Note: the PDK is modified. The flow below ran on ASAP7 with modified .lib files, in which the cells' delays, pin capacitances and power were randomly rescaled. The results are therefore not those of the original ASAP7. The other PDK files (.lef, .gds, wire RC) are unchanged.

===== config.mk =====
export PLATFORM = asap7
export DESIGN_NAME = byte_ingress
export DESIGN_NICKNAME = d
export VERILOG_FILES = /design/src/rtl/byte_ingress.sv
export SDC_FILE = /design/constraint.sdc
export NUM_CORES = 1
export LEC_CHECK = 0
export ABC_AREA = 0
export BUFFER_PORTS_ARGS = -buffer_cell BUFx2_ASAP7_75t_R
export CAP_MARGIN = 20
export CORE_ASPECT_RATIO = 2
export CORE_MARGIN = 1
export CORE_UTILIZATION = 38
export CORNER = WC
export CTS_CLUSTER_SIZE = 14
export DETAILED_ROUTE_END_ITERATION = 8
export SETUP_SLACK_MARGIN = 2.0
export SYNTH_ARGS = -nofsm -noshare
export SYNTH_HDL_FRONTEND = slang
export SYNTH_SLANG_ARGS = --single-unit
export WC_NLDM_LIB_FILES = /design/modified/asap7sc7p5t_AO_RVT_SS_nldm_211120.lib /design/modified/asap7sc7p5t_INVBUF_RVT_SS_nldm_220122.lib /design/modified/asap7sc7p5t_OA_RVT_SS_nldm_211120.lib /design/modified/asap7sc7p5t_SIMPLE_RVT_SS_nldm_211120.lib /design/modified/asap7sc7p5t_SEQ_RVT_SS_nldm_220123.lib

===== constraint.sdc =====
# times in ps, capacitances in fF
create_clock -name ClkIngress -period 480 [get_ports ClkIngress]
set_clock_uncertainty 5 [all_clocks]
set_input_delay 24 -clock ClkIngress [delete_from_list [all_inputs] [get_ports ClkIngress]]
set_output_delay 24 -clock ClkIngress [all_outputs]
set_load 2 [all_outputs]

===== src/rtl/byte_ingress.sv =====
// Byte-to-word reassembler, LSB first; optional stale-word timeout built when BYTE_INGRESS_TIMEOUT_EN is defined.
// Latency: WriteDataValid pulses the cycle after the edge that samples the 4th byte.
// Backpressure: none; one byte is accepted in every cycle that DataValid is high.
module byte_ingress #(
    parameter int unsigned TIMEOUT_CYCLES = 16
) (
    input  logic        ClkIngress,
    input  logic        ARst,
    input  logic [7:0]  Data,
    input  logic        DataValid,
    input  logic        Flush,
    output logic [31:0] WriteData,
    output logic        WriteDataValid,
    output logic        Busy,
    output logic        TimeoutErr
);

    logic [1:0]  byteNum;
    logic [23:0] partial;

`ifdef BYTE_INGRESS_TIMEOUT_EN
    localparam logic [7:0] IdleLast = 8'(TIMEOUT_CYCLES - 1);

    logic [7:0] idleCnt;
    logic       timeoutErrQ;

    assign TimeoutErr = timeoutErrQ;
`else
    logic [7:0] unusedTimeoutCfg;

    assign unusedTimeoutCfg = 8'(TIMEOUT_CYCLES);
    assign TimeoutErr       = 1'b0;
`endif

    always_ff @(posedge ClkIngress or posedge ARst) begin
        if (ARst) begin
            byteNum        <= 2'd0;
            partial        <= 24'h0;
            WriteData      <= 32'h0;
            WriteDataValid <= 1'b0;
            Busy           <= 1'b0;
`ifdef BYTE_INGRESS_TIMEOUT_EN
            idleCnt        <= 8'd0;
            timeoutErrQ    <= 1'b0;
`endif
        end else begin
            WriteDataValid <= 1'b0;
`ifdef BYTE_INGRESS_TIMEOUT_EN
            timeoutErrQ    <= 1'b0;
`endif
            if (Flush) begin
                // A byte presented alongside Flush is dropped on purpose.
                byteNum <= 2'd0;
                Busy    <= 1'b0;
`ifdef BYTE_INGRESS_TIMEOUT_EN
                idleCnt <= 8'd0;
`endif
            end else if (DataValid) begin
                case (byteNum)
                    2'd0:    partial[7:0]   <= Data;
                    2'd1:    partial[15:8]  <= Data;
                    2'd2:    partial[23:16] <= Data;
                    default: begin
                        WriteData      <= {Data, partial};
                        WriteDataValid <= 1'b1;
                    end
                endcase
                byteNum <= byteNum + 2'd1;
                Busy    <= (byteNum != 2'd3);
`ifdef BYTE_INGRESS_TIMEOUT_EN
                idleCnt <= 8'd0;
`endif
            end
`ifdef BYTE_INGRESS_TIMEOUT_EN
            else if (byteNum != 2'd0) begin
                // Fire on the edge the count would reach TIMEOUT_CYCLES.
                if (idleCnt == IdleLast) begin
                    byteNum     <= 2'd0;
                    Busy        <= 1'b0;
                    idleCnt     <= 8'd0;
                    timeoutErrQ <= 1'b1;
                end else begin
                    idleCnt <= idleCnt + 8'd1;
                end
            end else begin
                idleCnt <= 8'd0;
            end
`endif
        end
    end

endmodule


===== asap7_excerpts/config.mk =====
# Some lines of asap7/config.mk
# The design's config.mk overrides what is set with ?=.
export DONT_USE_CELLS          = *x1p*_ASAP7* *xp*_ASAP7*
export DONT_USE_CELLS          += SDF* ICG*
export IO_PLACER_H             ?= M4
export IO_PLACER_V             ?= M5
export MIN_ROUTING_LAYER       ?= M2
export MIN_CLK_ROUTING_LAYER   ?= M4
export MAX_ROUTING_LAYER       ?= M7

===== asap7_excerpts/tech.lef =====
# Some lines of asap7/lef/asap7_tech_1x_201209.lef
LAYER M2
  TYPE ROUTING ;
  DIRECTION HORIZONTAL ;
  WIDTH 0.018 ;
  PITCH 0.045 0.036 ;
END M2
LAYER M3
  TYPE ROUTING ;
  DIRECTION VERTICAL ;
  PITCH 0.036 ;
  WIDTH 0.018 ;
END M3
LAYER M4
  TYPE ROUTING ;
  DIRECTION HORIZONTAL ;
  PITCH 0.048 ;
  WIDTH 0.024 ;
END M4
LAYER M5
  TYPE ROUTING ;
  DIRECTION VERTICAL ;
  PITCH 0.048 ;
  WIDTH 0.024 ;
END M5
LAYER M6
  TYPE ROUTING ;
  DIRECTION HORIZONTAL ;
  PITCH 0.064 ;
  WIDTH 0.032 ;
END M6
LAYER M7
  TYPE ROUTING ;
  DIRECTION VERTICAL ;
  PITCH 0.064 ;
  WIDTH 0.032 ;
  TYPE ROUTING ;
  DIRECTION VERTICAL ;
END M7
# Some lines of asap7/lef/asap7sc7p5t_28_R_1x_220121a.lef
SITE asap7sc7p5t
  CLASS CORE ;
  SIZE 0.054 BY 0.270 ;
END asap7sc7p5t

===== asap7_excerpts/setRC.tcl =====
# Some lines of asap7/setRC.tcl
# Resistance in kohm and capacitance in fF, per um of wire. Final timing uses extracted values instead.
set_layer_rc -layer M2 -resistance 4.62311E-02 -capacitance 1.84542E-01
set_layer_rc -layer M3 -resistance 3.63251E-02 -capacitance 1.53955E-01
set_layer_rc -layer M4 -resistance 2.03083E-02 -capacitance 1.89434E-01
set_layer_rc -layer M5 -resistance 1.93005E-02 -capacitance 1.71593E-01
set_layer_rc -layer M6 -resistance 1.18619E-02 -capacitance 1.76146E-01
set_layer_rc -layer M7 -resistance 1.25311E-02 -capacitance 1.47030E-01
set_wire_rc -signal -resistance 3.23151E-02 -capacitance 1.73323E-01
set_wire_rc -clock -resistance 5.13971E-02 -capacitance 1.44549E-01

===== asap7_excerpts/modified/cells.lib =====
/* Modified .lib (not the original ASAP7 values) */
/* An excerpt, not the whole library; the values are the modified ones that the flow read. Cells:
   for some kinds of gate, the type with the most instances after synthesis (run 1). Some cells of
   the worst setup path after layout (run 1) are included. Delay tables are given for some arcs of
   that path, cut to the rows and columns near its slews and loads. The other tables are samples,
   cut to their first index points. All files have the units and conditions of the first. Everything
   else is left out. */
/* /design/modified/asap7sc7p5t_AO_RVT_SS_nldm_211120.lib (modified) */
library (asap7sc7p5t_AO_RVT_SS_nldm_211120) {
  delay_model : table_lookup;
  capacitive_load_unit (1,ff);
  leakage_power_unit : "1pW";
  time_unit : "1ps";
  voltage_unit : "1V";
  input_threshold_pct_fall : 50;
  input_threshold_pct_rise : 50;
  nom_voltage : 0.63;
  output_threshold_pct_fall : 50;
  output_threshold_pct_rise : 50;
  slew_lower_threshold_pct_fall : 10;
  slew_lower_threshold_pct_rise : 10;
  slew_upper_threshold_pct_fall : 90;
  slew_upper_threshold_pct_rise : 90;
  lu_table_template (delay_template_7x7_x1) {
    variable_1 : input_net_transition;
    variable_2 : total_output_net_capacitance;
  }
  cell (AOI21x1_ASAP7_75t_R) {
    area : 0.11664;
    leakage_power () {
      value : 1465.1;
    }
    pin (Y) {
      direction : output;
      function : "(!A1 * !B) + (!A2 * !B)";
      timing () {
        related_pin : "A1";
        timing_sense : negative_unate;
        timing_type : combinational;
        cell_rise (delay_template_7x7_x1) {
          index_1 ("5, 10");
          index_2 ("0.36, 0.72, 1.44");
          values ( \
            "10.3583, 12.4723, 16.5428", \
            "11.3807, 13.5102, 17.6395" \
          );
        }
      }
    }
    pin (A1) {
      direction : input;
      capacitance : 1.06033;
    }
    pin (A2) {
      direction : input;
      capacitance : 0.911913;
    }
    pin (B) {
      direction : input;
      capacitance : 1.09834;
    }
  }
}
/* /design/modified/asap7sc7p5t_INVBUF_RVT_SS_nldm_220122.lib (modified) */
library (asap7sc7p5t_INVBUF_RVT_SS_nldm_211120) {
  lu_table_template (delay_template_7x7_x1) {
    variable_1 : input_net_transition;
    variable_2 : total_output_net_capacitance;
  }
  power_lut_template (power_template_7x7_x1) {
    variable_1 : input_transition_time;
    variable_2 : total_output_net_capacitance;
  }
  cell (BUFx2_ASAP7_75t_R) {
    area : 0.0729;
    leakage_power () {
      value : 1999.05;
    }
    pin (Y) {
      direction : output;
      function : "A";
    }
    pin (A) {
      direction : input;
      capacitance : 0.379875;
    }
  }
  cell (BUFx6f_ASAP7_75t_R) {
    area : 0.1458;
    pin (Y) {
      direction : output;
      function : "A";
      timing () {
        related_pin : "A";
        timing_sense : positive_unate;
        timing_type : combinational;
        cell_fall (delay_template_7x7_x1) {
          index_1 ("20, 40, 80");
          index_2 ("5.76, 11.52");
          values ( \
            "36.3775, 42.7571", \
            "44.1787, 50.5248", \
            "55.9173, 62.642" \
          );
        }
      }
    }
    pin (A) {
      direction : input;
      capacitance : 0.83943;
    }
  }
  cell (INVx1_ASAP7_75t_R) {
    area : 0.04374;
    leakage_power () {
      value : 657.657;
    }
    pin (Y) {
      direction : output;
      function : "!A";
      timing () {
        related_pin : "A";
        timing_sense : negative_unate;
        timing_type : combinational;
        cell_rise (delay_template_7x7_x1) {
          index_1 ("20, 40, 80");
          index_2 ("2.88, 5.76, 11.52");
          values ( \
            "31.954, 51.9967, 92.0894", \
            "40.2273, 60.328, 100.299", \
            "54.4172, 76.887, 116.982" \
          );
        }
      }
      internal_power () {
        related_pin : "A";
        rise_power (power_template_7x7_x1) {
          index_1 ("5, 10, 20");
          index_2 ("0.72, 1.44");
          values ( \
            "0.0565683, 0.0574415", \
            "0.0549512, 0.0561959", \
            "0.0530983, 0.0539589" \
          );
        }
      }
    }
    pin (A) {
      direction : input;
      capacitance : 0.515102;
    }
  }
}
/* /design/modified/asap7sc7p5t_OA_RVT_SS_nldm_211120.lib (modified) */
library (asap7sc7p5t_OA_RVT_SS_nldm_211120) {
  lu_table_template (delay_template_7x7_x1) {
    variable_1 : input_net_transition;
    variable_2 : total_output_net_capacitance;
  }
  power_lut_template (power_template_7x7_x1) {
    variable_1 : input_transition_time;
    variable_2 : total_output_net_capacitance;
  }
  cell (OA21x2_ASAP7_75t_R) {
    area : 0.10206;
    leakage_power () {
      value : 1921.67;
    }
    pin (Y) {
      direction : output;
      function : "(A1 * B) + (A2 * B)";
      timing () {
        related_pin : "A2";
        timing_sense : positive_unate;
        timing_type : combinational;
        cell_rise (delay_template_7x7_x1) {
          index_1 ("80, 160");
          index_2 ("1.44, 2.88");
          values ( \
            "70.2096, 78.3041", \
            "89.011, 97.222" \
          );
        }
      }
      internal_power () {
        related_pin : "B";
        when : "(!A1 * A2)";
        rise_power (power_template_7x7_x1) {
          index_1 ("5, 10");
          index_2 ("1.44, 2.88");
          values ( \
            "0.14316, 0.149449", \
            "0.141157, 0.147224" \
          );
        }
      }
    }
    pin (A1) {
      direction : input;
      capacitance : 0.456574;
    }
    pin (A2) {
      direction : input;
      capacitance : 0.483202;
    }
    pin (B) {
      direction : input;
      capacitance : 0.473131;
    }
  }
}
/* /design/modified/asap7sc7p5t_SIMPLE_RVT_SS_nldm_211120.lib (modified) */
library (asap7sc7p5t_SIMPLE_RVT_SS_nldm_211120) {
  lu_table_template (delay_template_7x7_x1) {
    variable_1 : input_net_transition;
    variable_2 : total_output_net_capacitance;
  }
  cell (AND4x1_ASAP7_75t_R) {
    area : 0.10206;
    leakage_power () {
      value : 802.372;
    }
    pin (Y) {
      direction : output;
      function : "(A * B * C * D)";
      timing () {
        related_pin : "A";
        timing_sense : positive_unate;
        timing_type : combinational;
        cell_rise (delay_template_7x7_x1) {
          index_1 ("80, 160, 320");
          index_2 ("2.88, 5.76, 11.52");
          values ( \
            "74.3672, 93.7219, 130.331", \
            "88.5359, 107.983, 145.387", \
            "109.941, 129.63, 166.678" \
          );
        }
      }
    }
    pin (A) {
      direction : input;
      capacitance : 0.525408;
    }
    pin (B) {
      direction : input;
      capacitance : 0.485394;
    }
    pin (C) {
      direction : input;
      capacitance : 0.481944;
    }
    pin (D) {
      direction : input;
      capacitance : 0.500157;
    }
  }
  cell (NAND2x1_ASAP7_75t_R) {
    area : 0.08748;
    leakage_power () {
      value : 826.119;
    }
    pin (Y) {
      direction : output;
      function : "(!A) + (!B)";
      timing () {
        related_pin : "A";
        timing_sense : negative_unate;
        timing_type : combinational;
        cell_rise (delay_template_7x7_x1) {
          index_1 ("5, 10");
          index_2 ("0.72, 1.44, 2.88");
          values ( \
            "15.3981, 20.2807, 29.84", \
            "17.0895, 22.0139, 31.613" \
          );
        }
      }
    }
    pin (A) {
      direction : input;
      capacitance : 0.850907;
    }
    pin (B) {
      direction : input;
      capacitance : 0.850488;
    }
  }
  cell (NOR2x2_ASAP7_75t_R) {
    area : 0.1458;
    leakage_power () {
      value : 2164.05;
    }
    pin (Y) {
      direction : output;
      function : "(!A * !B)";
      timing () {
        related_pin : "A";
        timing_sense : negative_unate;
        timing_type : combinational;
        cell_rise (delay_template_7x7_x1) {
          index_1 ("5, 10");
          index_2 ("1.44, 2.88, 5.76");
          values ( \
            "16.575, 22.1825, 33.2542", \
            "18.5018, 24.1483, 35.2614" \
          );
        }
      }
    }
    pin (A) {
      direction : input;
      capacitance : 1.3395;
    }
    pin (B) {
      direction : input;
      capacitance : 1.42614;
    }
  }
  cell (OR4x1_ASAP7_75t_R) {
    area : 0.10206;
    leakage_power () {
      value : 557.793;
    }
    pin (Y) {
      direction : output;
      function : "(A) + (B) + (C) + (D)";
      timing () {
        related_pin : "A";
        timing_sense : positive_unate;
        timing_type : combinational;
        cell_rise (delay_template_7x7_x1) {
          index_1 ("5, 10, 20");
          index_2 ("0.72, 1.44, 2.88");
          values ( \
            "17.2065, 21.5622, 29.9067", \
            "18.8792, 23.2357, 31.6256", \
            "22.0352, 26.4007, 34.6936" \
          );
        }
      }
    }
    pin (A) {
      direction : input;
      capacitance : 0.504129;
    }
    pin (B) {
      direction : input;
      capacitance : 0.463991;
    }
    pin (C) {
      direction : input;
      capacitance : 0.460326;
    }
    pin (D) {
      direction : input;
      capacitance : 0.477701;
    }
  }
  cell (TIEHIx1_ASAP7_75t_R) {
    area : 0.04374;
    leakage_power () {
      value : 0.778679;
    }
    pin (H) {
      direction : output;
      function : "1";
    }
  }
  cell (XNOR2x2_ASAP7_75t_R) {
    area : 0.16038;
    leakage_power () {
      value : 3443.96;
    }
    pin (Y) {
      direction : output;
      function : "(A * B) + (!A * !B)";
      timing () {
        related_pin : "A";
        timing_sense : positive_unate;
        timing_type : combinational;
        when : "B";
        cell_rise (delay_template_7x7_x1) {
          index_1 ("5, 10");
          index_2 ("1.44, 2.88");
          values ( \
            "28.0365, 33.2107", \
            "29.2001, 34.376" \
          );
        }
      }
    }
    pin (A) {
      direction : input;
      capacitance : 0.730775;
    }
    pin (B) {
      direction : input;
      capacitance : 0.695621;
    }
  }
}
/* /design/modified/asap7sc7p5t_SEQ_RVT_SS_nldm_220123.lib (modified) */
library (asap7sc7p5t_SEQ_RVT_SS_nldm_220123) {
  lu_table_template (delay_template_7x7) {
    variable_1 : input_net_transition;
    variable_2 : total_output_net_capacitance;
  }
  power_lut_template (passive_power_template_7x1) {
    variable_1 : input_transition_time;
  }
  cell (DFFASRHQNx1_ASAP7_75t_R) {
    area : 0.37908;
    leakage_power () {
      value : 4404.83;
    }
    pin (QN) {
      direction : output;
      function : "IQN";
      timing () {
        related_pin : "CLK";
        timing_sense : non_unate;
        timing_type : rising_edge;
        cell_fall (delay_template_7x7) {
          index_1 ("20, 40");
          index_2 ("1.44, 2.88, 5.76");
          values ( \
            "71.4223, 82.0748, 97.4835", \
            "76.6005, 87.2602, 102.658" \
          );
        }
      }
    }
    pin (CLK) {
      direction : input;
      capacitance : 0.438322;
      internal_power () {
        when : "(!D * !RESETN * !SETN * !QN)";
        rise_power (passive_power_template_7x1) {
          index_1 ("5, 10");
          values ( \
            "0.127361, 0.126418" \
          );
        }
      }
    }
    pin (D) {
      direction : input;
      capacitance : 0.533089;
    }
    pin (RESETN) {
      direction : input;
      capacitance : 0.711065;
    }
    pin (SETN) {
      direction : input;
      capacitance : 1.03667;
    }
    ff (IQN,IQNN) {
      clear : "!SETN";
      clocked_on : "CLK";
      next_state : "!D";
      preset : "!RESETN";
    }
  }
}

Results with the modified .lib:
# == Word-level counts from Yosys, hierarchy flattened ==
# Index checks and enable logic that the tools add are counted.
# classes
bitwise_logic,2
n_eq_ne,3
n_reduce_logical,7
add_sub_neg,1
n_mux,7
# op_table
op,n
AND reduction 3 bit,4
two-way mux 1 bit,5
two-way mux 2 bit,2
OR reduction 3 bit,1
"adder 2 x 1 -> 2 bit, second input constant",1
"equality test 2 x 1 -> 1 bit, second input constant",1
"equality test 2 bit, second input constant",1
zero test 2 bit,1
"!= test 2 bit, second input constant",1
NOT 1 bit,2
nonzero test 2 bit,1
# word_totals
out_inout_bits,35
inputBits,12
elab_cells,27
register_bits,60

# == Logic depth before layout (Yosys ltp) ==
# Gate-level depths: netlist (run 1).
# depth
word_depth,5
ltp_mapped,6
depth_no_buf,4

# == Worst setup path after synthesis (run 1) ==
# OpenSTA, ideal clock, no wires.
# synth_path
kind,reg2reg
from,register byteNum[0]
to,register WriteData[10]
n_path_buf,2
synth_period_minus_slack_ps,320.3
required_time_ps,448.2
setup_ps,26.8
arrival_ps,288.5
path_slack_ps,159.7
path_stages_with_launch,7
cell_sequence,DFFASRHQNx1 -> OR2x2 -> OR3x1 -> BUFx12f -> INVx8 -> BUFx12f -> OA21x2
# synth_between
elab_chain_len,4
# synth_lines
element,line,text
start: declaration,18,logic [1:0] byteNum;
start signal: assignment,68,byteNum <= byteNum + 2'd1;
equality test 2 bit (tied with other cells),59,case (byteNum)
OR reduction 3 bit (no line) *,--,
NOT 1 bit (no line) *,--,
AND reduction 3 bit (no line) *,--,
end signal: assignment,64,"WriteData <= {Data, partial};"
end: declaration,12,"output logic [31:0] WriteData,"
# Every way passes the cells marked *; elsewhere a longest branch is shown, timed or not.
# A chain may end at the register's enable or synchronous reset.

# == Worst setup path after layout (run 1) ==
# layout_path
from,register byteNum[1]
to,register partial[16]
# layout_between
elab_chain_len,2
# layout_lines
element,line,text
equality test 2 bit,59,
AND reduction 3 bit (no line),--,
end signal: assignment,62,2'd2: partial[23:16] <= Data;
end: declaration,19,logic [23:0] partial;
# Every way passes these cells.

# == The excerpt's cells in the synthesized netlist (run 1) ==
# synth_cells_by_type
cell,n,area_um2
INVx1,61,2.668
DFFASRHQNx1,60,22.745
OA21x2,40,4.082
OR4x1,25,2.552
BUFx2,18,1.312
AOI21x1,16,1.866
AND4x1,10,1.021
XNOR2x2,1,0.160
NOR2x2,1,0.146
NAND2x1,1,0.087
TIEHIx1,1,0.044
types not in the excerpt (13),43,4.972
all cells,277,41.655

# == Slew, load and delay along the final worst setup path (run 1) ==
# Loads are pin plus wire capacitance. Wire resistance can move a delay away from a plain table lookup.
# layout_path_start
kind,reg2reg
launch_clock_arrival_ps,96.3
# layout_arcs
cell,arc,edges,input_wire_delay_ps,input_transition_ps,fanout,load_fF,cell_delay_ps
DFFASRHQNx1,CLK->QN,rise->fall,0.0,32.1,5,2.92,85.4
BUFx6f,A->Y,fall->fall,0.1,45.5,16,9.53,49.5
INVx1,A->Y,fall->rise,0.6,28.5,11,6.08,57.2
AND4x1,A->Y,rise->rise,0.7,103.3,8,5.06,92.7
OA21x2,A2->Y,rise->rise,0.7,85.2,1,0.58,66.6
# layout_path_end
arrival_ps,449.8
required_time_ps,549.1
path_slack_ps,99.2

Results with the modified .lib:
==> results of run 1 <==
cell families (layout without fill, tap and decap cells):
kind of cell,count (synthesis),after routing
other cells,2,61
compound gates,58,58
flops,60,60
xor+xnor,1,1
simple gates,65,65
buf+inv,91,131
through the flow:
step / power, mW / util (%) / area [um2] / instances
after floorplan: 0.1795 / - / 44.24 / 336
after global placement: 0.2048 / 45.72 / 48.96 / 468
after detailed placement: 0.2057 / 45.72 / 48.96 / 468
after CTS: 0.3043 / 47.85 / 51.23 / 484
after global routing: 0.3151 / 47.85 / 51.23 / 484
final: 0.3016 / 47.85 / 51.23 / 484
power by group:
part           switching [mW]  internal, mW  leakage, nW
Sequential             0.0114        0.0921          166
Combinational          0.0526        0.0468          206
Clock                  0.0380        0.0603         44.2
metal layers:
metal / GRT usage (%) / wire length (um)
M3: 13.99 / 431
M7: 0 / 0
M5: 2.797 / 30
M4: 2.585 / 69
M2: 13.36 / 281
M6: 0 / 0
synthesized netlist by cell type:
cell type                 n  area [um2]
AND4x1_ASAP7_75t_R       10       1.021
OR4x1_ASAP7_75t_R        25       2.552
AND5x1_ASAP7_75t_R        8      0.9331
NAND2x1_ASAP7_75t_R       1     0.08748
OR5x1_ASAP7_75t_R        16       1.866
OA21x2_ASAP7_75t_R       40       4.082
NOR2x2_ASAP7_75t_R        1      0.1458
XNOR2x2_ASAP7_75t_R       1      0.1604
DFFASRHQNx1_ASAP7_75t_R  60       22.74
INVx2_ASAP7_75t_R         2      0.1166
AO21x1_ASAP7_75t_R        1     0.08748
TIEHIx1_ASAP7_75t_R       1     0.04374
BUFx2_ASAP7_75t_R        18       1.312
TIELOx1_ASAP7_75t_R       1     0.04374
OR2x2_ASAP7_75t_R         1     0.08748
OA211x2_ASAP7_75t_R       1      0.1166
INVx1_ASAP7_75t_R        61       2.668
INVx8_ASAP7_75t_R         1      0.1458
BUFx3_ASAP7_75t_R         6      0.5249
OR3x1_ASAP7_75t_R         1     0.08748
AND2x2_ASAP7_75t_R        1     0.08748
AND3x1_ASAP7_75t_R        1     0.08748
BUFx12f_ASAP7_75t_R       3      0.7873
AOI21x1_ASAP7_75t_R      16       1.866
cells in the final DEF, fill, tap and decap left out:
| cell | n |
|---|---|
| AND2x2_ASAP7_75t_R | 1 |
| AND3x1_ASAP7_75t_R | 1 |
| AND4x1_ASAP7_75t_R | 10 |
| AND5x1_ASAP7_75t_R | 8 |
| AO21x1_ASAP7_75t_R | 1 |
| AOI21x1_ASAP7_75t_R | 16 |
| BUFx10_ASAP7_75t_R | 3 |
| BUFx2_ASAP7_75t_R | 46 |
| BUFx24_ASAP7_75t_R | 1 |
| BUFx4_ASAP7_75t_R | 9 |
| BUFx5_ASAP7_75t_R | 2 |
| BUFx6f_ASAP7_75t_R | 6 |
| DFFASRHQNx1_ASAP7_75t_R | 60 |
| INVx1_ASAP7_75t_R | 59 |
| INVx2_ASAP7_75t_R | 3 |
| INVx3_ASAP7_75t_R | 1 |
| INVx8_ASAP7_75t_R | 1 |
| NAND2x1_ASAP7_75t_R | 1 |
| NOR2x2_ASAP7_75t_R | 1 |
| OA211x2_ASAP7_75t_R | 1 |
| OA21x2_ASAP7_75t_R | 40 |
| OR2x2_ASAP7_75t_R | 1 |
| OR3x1_ASAP7_75t_R | 1 |
| OR4x1_ASAP7_75t_R | 25 |
| OR5x1_ASAP7_75t_R | 16 |
| TIEHIx1_ASAP7_75t_R | 60 |
| TIELOx1_ASAP7_75t_R | 1 |
| XNOR2x2_ASAP7_75t_R | 1 |
cell type report:
| type | count | area [um2] |
|---|---|---|
| tie | 61 | 2.668 |
| sequential | 60 | 22.74 |
| timing repair buffer | 52 | 4.228 |
| tap | 108 | 3.149 |
| fill | 592 | 55.84 |
| multi-input combinational | 124 | 13.27 |
| inverter | 64 | 2.974 |
| clock buffer | 15 | 2.202 |
flip-flops by register name (all words and copies together) (netlist names):
name,flops
WriteDataValid,1
byteNum,2
WriteData,32
Busy,1
partial,24
worst reg2reg max path, stage by stage, from the launching register on:
cell,delay (ps)
DFFASRHQNx1_ASAP7_75t_R,85
BUFx6f_ASAP7_75t_R,50
INVx1_ASAP7_75t_R,58
AND4x1_ASAP7_75t_R,93
OA21x2_ASAP7_75t_R,67
path summary, 6_finish.rpt:
path / start / end / slack [ps] / cells past startpoint
max: byteNum[1]$_DFFE_PP0P_ / partial[16]$_DFFE_PP0P_ / 99 / 4
min: Data[7] / partial[7]$_DFFE_PP0P_ / 8 / 4
max reg2reg: byteNum[1]$_DFFE_PP0P_ / partial[16]$_DFFE_PP0P_ / 99 / 4
min reg2reg: WriteData[2]$_DFFE_PP0P_ / WriteData[2]$_DFFE_PP0P_ / 57 / 1
max in group asynchronous: ARst / WriteData[20]$_DFFE_PP0P_ / 317 / 4
min in group asynchronous: ARst / WriteData[12]$_DFFE_PP0P_ / 15 / 3
==> out/summary.txt, run 1 <==
Area share of fa/ha/maj cells after synthesis -> 0%
Largest family of logic cells by synthesized area -> simple AND/OR/NAND/NOR gates
Core ar. -> 107.1 um2
Gr usage total -> 6.693%
Row Count -> 54
Start-to-end type of the worst setup path -> register to register
Worst slew margin relative to its limit -> 34.01%
Yosys warning total -> 1
Master of the slowest instance on the critical path -> AND4x1_ASAP7_75t_R
Number of buffers created by CTS -> 9
Global-route congestion overflow total -> 0
Setup tns final -> 0 ps
Run status -> finished clean
Time the worst path needs with I/O delays and setup -> 380.8 ps
Port-buffer cells -> 45
Width of the die -> 9.403 um
Unrepaired setup endpoints after global routing -> false
Basic-gate share of the synthesized area counting and, or, nand and nor cells -> 16.70%
Sequential-to-total area share from yosys stat -> 54.60%
Clock insertion delay at the later pin of the skew report -> 98 ps
Critical Path Fanout Max -> 16
Growth of design area from synthesis to finish -> 23.00%
Per-cell via count in the routed design -> 5.758
Crit path required time -> 549 ps
Vias in the first global route -> 2673
Overall die height -> 16.81 um
VDD IR-drop max -> 0.001655 V
Xor and xnor area share after synthesis -> 0.3850%
Remaining routing DRC violations -> 0
Highest clock rate -> 2626 MHz
Cell-by-cell trace of the critical path -> BUFx6f, INVx1, AND4x1, OA21x2
Hold Crit Class -> input pin to register
Clk buf depth -> 2
Worst hold margin -> 8.488 ps
Critical path startpoint category -> register
CP arrival -> 450 ps
Leakage power -> 416.1 nW
Buffers and inverters on the worst path -> 2
Power density over the cells -> 5886 nW/um2
Aggregate routed wire length -> 812 um
Max-cap violations -> 0
Final antenna diode count -> 0
Remaining antenna violation count -> 0
Post-synthesis instance area -> 41.66 um2
Post-route fraction of the period consumed by the critical path -> 79.32%
Clock root buffer master -> BUFx4_ASAP7_75t_R
Fraction of the mapped netlist area in compound gates -> 14.77%
Clock-pin slew on the worst setup and hold paths -> 34 ps
Transition time at the pin with the least slew margin -> 211.2 ps
Final number of hold-violating endpoints -> 0
Sink count of the clock tree -> 60
Depth of the CTS H-tree -> 3
Net count reported at finish -> 384
Synth cell types -> 24
Global placer's final weighted congestion -> 0.5149
Largest incremental delay on the critical path -> 93 ps
Detailed Place HPWL -> 575.2 um
Buffer count from post-CTS setup fixing -> 0
Average detailed-routed wire length per instance -> 1.678 um
First-pass GRT wire length -> 1.311 mm
Share of final-layout standard cells stronger than drive strength 1 -> 31.12%
First DRT Iteration DRCs -> 67
I/O pin cnt -> 47
Cell class contributing the biggest share of worst-path delay -> buffers and inverters
Worst setup margin -> 99.25 ps
Vias after detailed routing -> 2787
PostCTS Resize Cnt -> 0
Post-synthesis area per instance -> 0.1504 um2
Clock tree from TritonCTS -> built
Number of cells produced by synthesis -> 277
Initial Utilization -> 38.90%
#FFs+latches synth -> 60
Number of buffers added to fix hold violations after cts -> 1
Max Slew Vio Count -> 0
Setup violators final -> 0
Pre-Repair DR Iteration Count -> 3
Pre-CTS worst setup slack -> 90.72 ps
Largest net degree at the start of global routing -> 43
Crit. End Element -> register
Die footprint -> 158.0 um2
No activity file was read; power rests on OpenSTA's default activity.
==> inputs of run 2 (changes only) <==
==> constraint.sdc (replaced) <==
# times in ps, capacitances in fF
create_clock -name ClkIngress -period 364 [get_ports ClkIngress]
set_clock_uncertainty 5 [all_clocks]
set_input_delay 18.2 -clock ClkIngress [delete_from_list [all_inputs] [get_ports ClkIngress]]
set_output_delay 18.2 -clock ClkIngress [all_outputs]
set_load 2 [all_outputs]
Results with the modified .lib:
==> out/summary.txt, run 2 (same netlist as run 1, synthesis figures left out) <==
Remaining antenna violation count -> 0
Row Count -> 54
Hold Crit Class -> input pin to register
Unrepaired setup endpoints after global routing -> false
Critical path startpoint category -> register
Vias in the first global route -> 2624
Per-cell via count in the routed design -> 5.732
Largest net degree at the start of global routing -> 28
Gr usage total -> 6.597%
Highest clock rate -> 2946 MHz
Initial Utilization -> 38.90%
CP arrival -> 406 ps
Clock tree from TritonCTS -> built
Pre-CTS worst setup slack -> 31.93 ps
Area occupied by multi-input gates -> 13.27 um2
Power density over the cells -> 7226 nW/um2
Number of buffers created by CTS -> 9
Max-cap violations -> 0
Registers with the most flip-flops -> WriteData (32), partial (24), byteNum (2)
Worst slew margin relative to its limit -> 56.29%
Core ar. -> 107.1 um2
I/O pin cnt -> 47
Post-route fraction of the period consumed by the critical path -> 93.26%
Most flops, register -> WriteData
Buffer count from post-CTS setup fixing -> 0
Final number of hold-violating endpoints -> 0
Setup violators final -> 0
Register cell area after layout -> 22.74 um2
Max reg flops -> 32
VDD IR-drop max -> 0.001498 V
Global-route congestion overflow total -> 0
Number of cells in the finished layout apart from fillers -> 492
Width of the die -> 9.403 um
Remaining routing DRC violations -> 0
Crit path required time -> 431 ps
Overall Power -> 374.5 uW
First DRT Iteration DRCs -> 55
Clock root buffer master -> BUFx4_ASAP7_75t_R
Number of fillers in the final layout -> 590
Sink count of the clock tree -> 60
Final std cell area, no fill -> 51.83 um2
Clk buf depth -> 2
Vias after detailed routing -> 2820
Net count reported at finish -> 392
Worst setup margin -> 24.55 ps
Port-buffer cells -> 45
Pre-Repair DR Iteration Count -> 3
Overall die height -> 16.81 um
Critical Path Fanout Max -> 17
Share of final-layout standard cells stronger than drive strength 1 -> 32.55%
Detailed Place HPWL -> 598.5 um
Start-to-end type of the worst setup path -> register to register
Setup tns final -> 0 ps
Max Slew Vio Count -> 0
Growth of design area from synthesis to finish -> 24.43%
Clock-pin slew on the worst setup and hold paths -> 34 ps
Final antenna diode count -> 0
Time the worst path needs with I/O delays and setup -> 339.5 ps
Clock insertion delay at the later pin of the skew report -> 98 ps
Crit. End Element -> register
Die footprint -> 158.0 um2
Global placer's final weighted congestion -> 0.5095
Top library cells by usage in the layout, fill and taps aside -> 60 x DFFASRHQNx1_ASAP7_75t_R, 60 x TIEHIx1_ASAP7_75t_R, 59 x INVx1_ASAP7_75t_R
First-pass GRT wire length -> 1.288 mm
Transition time at the pin with the least slew margin -> 139.9 ps
Cell area after placement -> 49.98 um2
Depth of the CTS H-tree -> 3
Aggregate routed wire length -> 817 um
Run status -> finished clean
Average detailed-routed wire length per instance -> 1.661 um
Total placed cells including tap cells -> 475
Leakage power -> 429.8 nW
## run 2: changes by cell type in the layout (fill, tap and decap cells not counted), sizes merged
cell | before | now
BUF | 67 | 73
INV | 64 | 66
## run 2: critical path, stage by stage, from the launching register on
cell                     delay (ps)
DFFASRHQNx1_ASAP7_75t_R          83
BUFx6f_ASAP7_75t_R               49
INVx1_ASAP7_75t_R                24
BUFx6f_ASAP7_75t_R               38
OR4x1_ASAP7_75t_R                87
AOI21x1_ASAP7_75t_R              25
## run 2: cell type report
cell class / instances / share of cell area (%)
clock buffer: 13 / 3.010
clock inverter: 2 / 0.2813
inverter: 64 / 5.738
multi-input combinational: 124 / 25.60
sequential: 60 / 43.88
tap: 108 / 6.076
tie: 61 / 5.148
timing repair buffer: 60 / 10.27
## run 2: metrics by stage
stage,util [%],hold WS (ps)
after global placement,46.68,57.44
after detailed placement,46.68,57.76
after CTS,48.41,1.117
after global routing,48.41,0.7022
final,48.41,4.377
after floorplan,-,30.71
## run 2: per-layer routing
layer | track usage, % | wire (um) | vias up
M7 | 0 | 0 | -
M6 | 0 | 0 | 0
M5 | 2.953 | 32 | 0
M4 | 2.663 | 62 | 33
M3 | 13.58 | 436 | 123
M2 | 13.13 | 285 | 1576
M1 | - | - | 1088
## run 2: worst paths after layout
kind                                        start                         to  slack, ps  cells after the start
hold / removal                            Data[1]  WriteData[25]$_DFFE_PP0P_          4                      3
max in group asynchronous                    ARst  WriteData[20]$_DFFE_PP0P_        217                      5
setup / recovery           byteNum[1]$_DFFE_PP0P_     partial[0]$_DFFE_PP0P_         25                      5
min in group asynchronous                    ARst   WriteData[9]$_DFFE_PP0P_         19                      4
hold reg to reg            partial[2]$_DFFE_PP0P_     partial[2]$_DFFE_PP0P_         56                      1
setup reg to reg           byteNum[1]$_DFFE_PP0P_     partial[0]$_DFFE_PP0P_         25                      5
## run 2: what timing repair did
action,in CTS,in global routing
hold endpoints to repair,25,0
hold buffers,2,0
gates resized for setup,0,0
## run 2: where the power goes
group	switching [mW]	total (mW)	internal (mW)
Clock	0.0495	0.104	0.0543
Combinational	0.0696	0.134	0.0637
Sequential	0.0155	0.137	0.121
==> inputs of run 3 (changes only) <==
--- a/config.mk
+++ b/config.mk
@@ -9,11 +9,12 @@
 export BUFFER_PORTS_ARGS = -buffer_cell BUFx2_ASAP7_75t_R
 export CAP_MARGIN = 20
 export CORE_ASPECT_RATIO = 2
-export CORE_MARGIN = 1
+export CORE_MARGIN = 1.5
 export CORE_UTILIZATION = 38
 export CORNER = WC
 export CTS_CLUSTER_SIZE = 14
 export DETAILED_ROUTE_END_ITERATION = 8
+export PLACE_DENSITY_LB_ADDON = 0.15
 export SETUP_SLACK_MARGIN = 2.0
 export SYNTH_ARGS = -nofsm -noshare
 export SYNTH_HDL_FRONTEND = slang
==> constraint.sdc (replaced) <==
# times in ps, capacitances in fF
create_clock -name ClkIngress -period 270 [get_ports ClkIngress]
set_clock_uncertainty 5 [all_clocks]
set_input_delay 13.5 -clock ClkIngress [delete_from_list [all_inputs] [get_ports ClkIngress]]
set_output_delay 13.5 -clock ClkIngress [all_outputs]
set_load 2 [all_outputs]
Results with the modified .lib:
==> out/summary.txt, run 3 (same netlist as run 1, synthesis figures left out) <==
Registers with the most flip-flops -> WriteData (32), partial (24), byteNum (2)
Worst hold margin -> 6.047 ps
Critical Path Fanout Max -> 13
Highest clock rate -> 3219 MHz
Unrepaired setup endpoints after global routing -> true
Largest net degree at the start of global routing -> 30
Initial Utilization -> 38.90%
Top library cells by usage in the layout, fill and taps aside -> 60 x DFFASRHQNx1_ASAP7_75t_R, 60 x TIEHIx1_ASAP7_75t_R, 58 x INVx1_ASAP7_75t_R
Start-to-end type of the worst setup path -> register to register
Remaining antenna violation count -> 0
Final std cell area, no fill -> 55.72 um2
Clock tree from TritonCTS -> built
First-pass GRT wire length -> 1.497 mm
CP arrival -> 381 ps
Global placer's final weighted congestion -> 0.5205
Number of cells in the finished layout apart from fillers -> 518
First DRT Iteration DRCs -> 58
VDD IR-drop max -> 0.001883 V
Post-route fraction of the period consumed by the critical path -> 115.1%
Final antenna diode count -> 0
Growth of design area from synthesis to finish -> 33.78%
Clock root buffer master -> BUFx4_ASAP7_75t_R
Register cell area after layout -> 22.74 um2
Overall die height -> 17.81 um
Core ar. -> 107.1 um2
Global-route congestion overflow total -> 0
Hold Crit Class -> input pin to register
Worst setup margin -> -40.70 ps
Max-cap violations -> 0
Wire length on M3 -> 551 um
Vias after detailed routing -> 3034
Port-buffer cells -> 45
M4 routed wirelength -> 62 um
Max Slew Vio Count -> 0
Crit path required time -> 340 ps
Power density over the cells -> 9404 nW/um2
Sink count of the clock tree -> 60
Worst slew margin relative to its limit -> 62.95%
Cell area after placement -> 51.61 um2
Transition time at the pin with the least slew margin -> 118.6 ps
Average detailed-routed wire length per instance -> 1.857 um
Area occupied by multi-input gates -> 13.50 um2
Gr usage total -> 6.450%
Depth of the CTS H-tree -> 3
Share of final-layout standard cells stronger than drive strength 1 -> 38.29%
Per-cell via count in the routed design -> 5.857
Number of buffers created by CTS -> 9
Clock-pin slew on the worst setup and hold paths -> 34 ps
Width of the die -> 10.40 um
Final number of hold-violating endpoints -> 0
Remaining routing DRC violations -> 0
Leakage power -> 532.0 nW
Run status -> finished, violations left
Detailed Place HPWL -> 678.1 um
Vias in the first global route -> 2914
Clk buf depth -> 2
Pre-Repair DR Iteration Count -> 2
Time the worst path needs with I/O delays and setup -> 310.7 ps
Setup violators final -> 59
Total placed cells including tap cells -> 486
Crit. End Element -> register
Max reg flops -> 32
Wl on M2 -> 317 um
Die footprint -> 185.2 um2
Violations in the final reports -> setup timing
Net count reported at finish -> 417
Number of fillers in the final layout -> 595
Clock insertion delay at the later pin of the skew report -> 98 ps
Most flops, register -> WriteData
Critical path startpoint category -> register
I/O pin cnt -> 47
Pre-CTS worst setup slack -> -39.79 ps
Aggregate routed wire length -> 962 um
Row Count -> 54
## run 3: cell types whose count changed in the layout (fill, tap and decap cells not counted), sizes merged
cell  before  now
BUF       73   97
INV       66   68
## run 3: layout make-up
class	instances	area share (%)
flip-flops and latches	60	40.82
repair inverters	2	0.3140
inverters	64	5.521
repair buffers	83	15.57
multi-input cells	124	24.23
tie cells	61	4.788
well taps	108	5.651
clock inverters	2	0.2616
clock buffers	14	2.852
## run 3: where the power goes
group	switching (mW)	total [mW]	internal, mW
registers	0.0203	0.184	0.164
clock network	0.0695	0.143	0.0739
logic	0.0997	0.197	0.0965
total	0.190	0.524	0.334
## run 3: through the flow
step                      util [%]  power (mW)  TNS [ps]
after floorplan                  -      0.3190     -1551
after global placement       48.20      0.3747     -1776
final                        52.04      0.5241     -1585
after CTS                    51.57      0.5269     -1615
after detailed placement     48.20      0.3767     -1785
after global routing         52.04      0.5483     -2034
## run 3: worst paths after layout
path                                             endpoint                   start  cells after the start  slack, ps
worst max-delay path            WriteData[29]$_DFFE_PP0P_  byteNum[0]$_DFFE_PP0P_                      4        -41
worst min-delay path               partial[2]$_DFFE_PP0P_                 Data[2]                      4          6
worst max register to register  WriteData[29]$_DFFE_PP0P_  byteNum[0]$_DFFE_PP0P_                      4        -41
worst min register to register     partial[3]$_DFFE_PP0P_  partial[3]$_DFFE_PP0P_                      1         56
max in group asynchronous        WriteData[0]$_DFFE_PP0P_                    ARst                      5        142
min in group asynchronous       WriteData[10]$_DFFE_PP0P_                    ARst                      4          7
## run 3: what timing repair did
item                                   CTS  global route
setup endpoints to repair               58            60
resized for setup                       19             0
hold buffers                             3             7
gates cloned                             3             0
endpoints found under the hold margin   20             9
setup buffers                            3             0
pin swaps                               24             2
## run 3: worst max-delay path, stage by stage (launching register included)
cell                     delay (ps)
DFFASRHQNx1_ASAP7_75t_R          84
OR2x2_ASAP7_75t_R                41
OR3x2_ASAP7_75t_R                72
INVx8_ASAP7_75t_R                30
OA21x2_ASAP7_75t_R               53
## run 3: metal layers
| metal | share of wire, % | vias up | global-route usage, % |
|---|---|---|---|
| M7 | 0 | - | 0 |
| M6 | 0 | 0 | 0 |
| M5 | 3.2 | 0 | 2.509 |
| M4 | 6.4 | 39 | 2.305 |
| M3 | 57 | 140 | 14.51 |
| M2 | 33 | 1716 | 11.88 |
| M1 | - | 1139 | - |
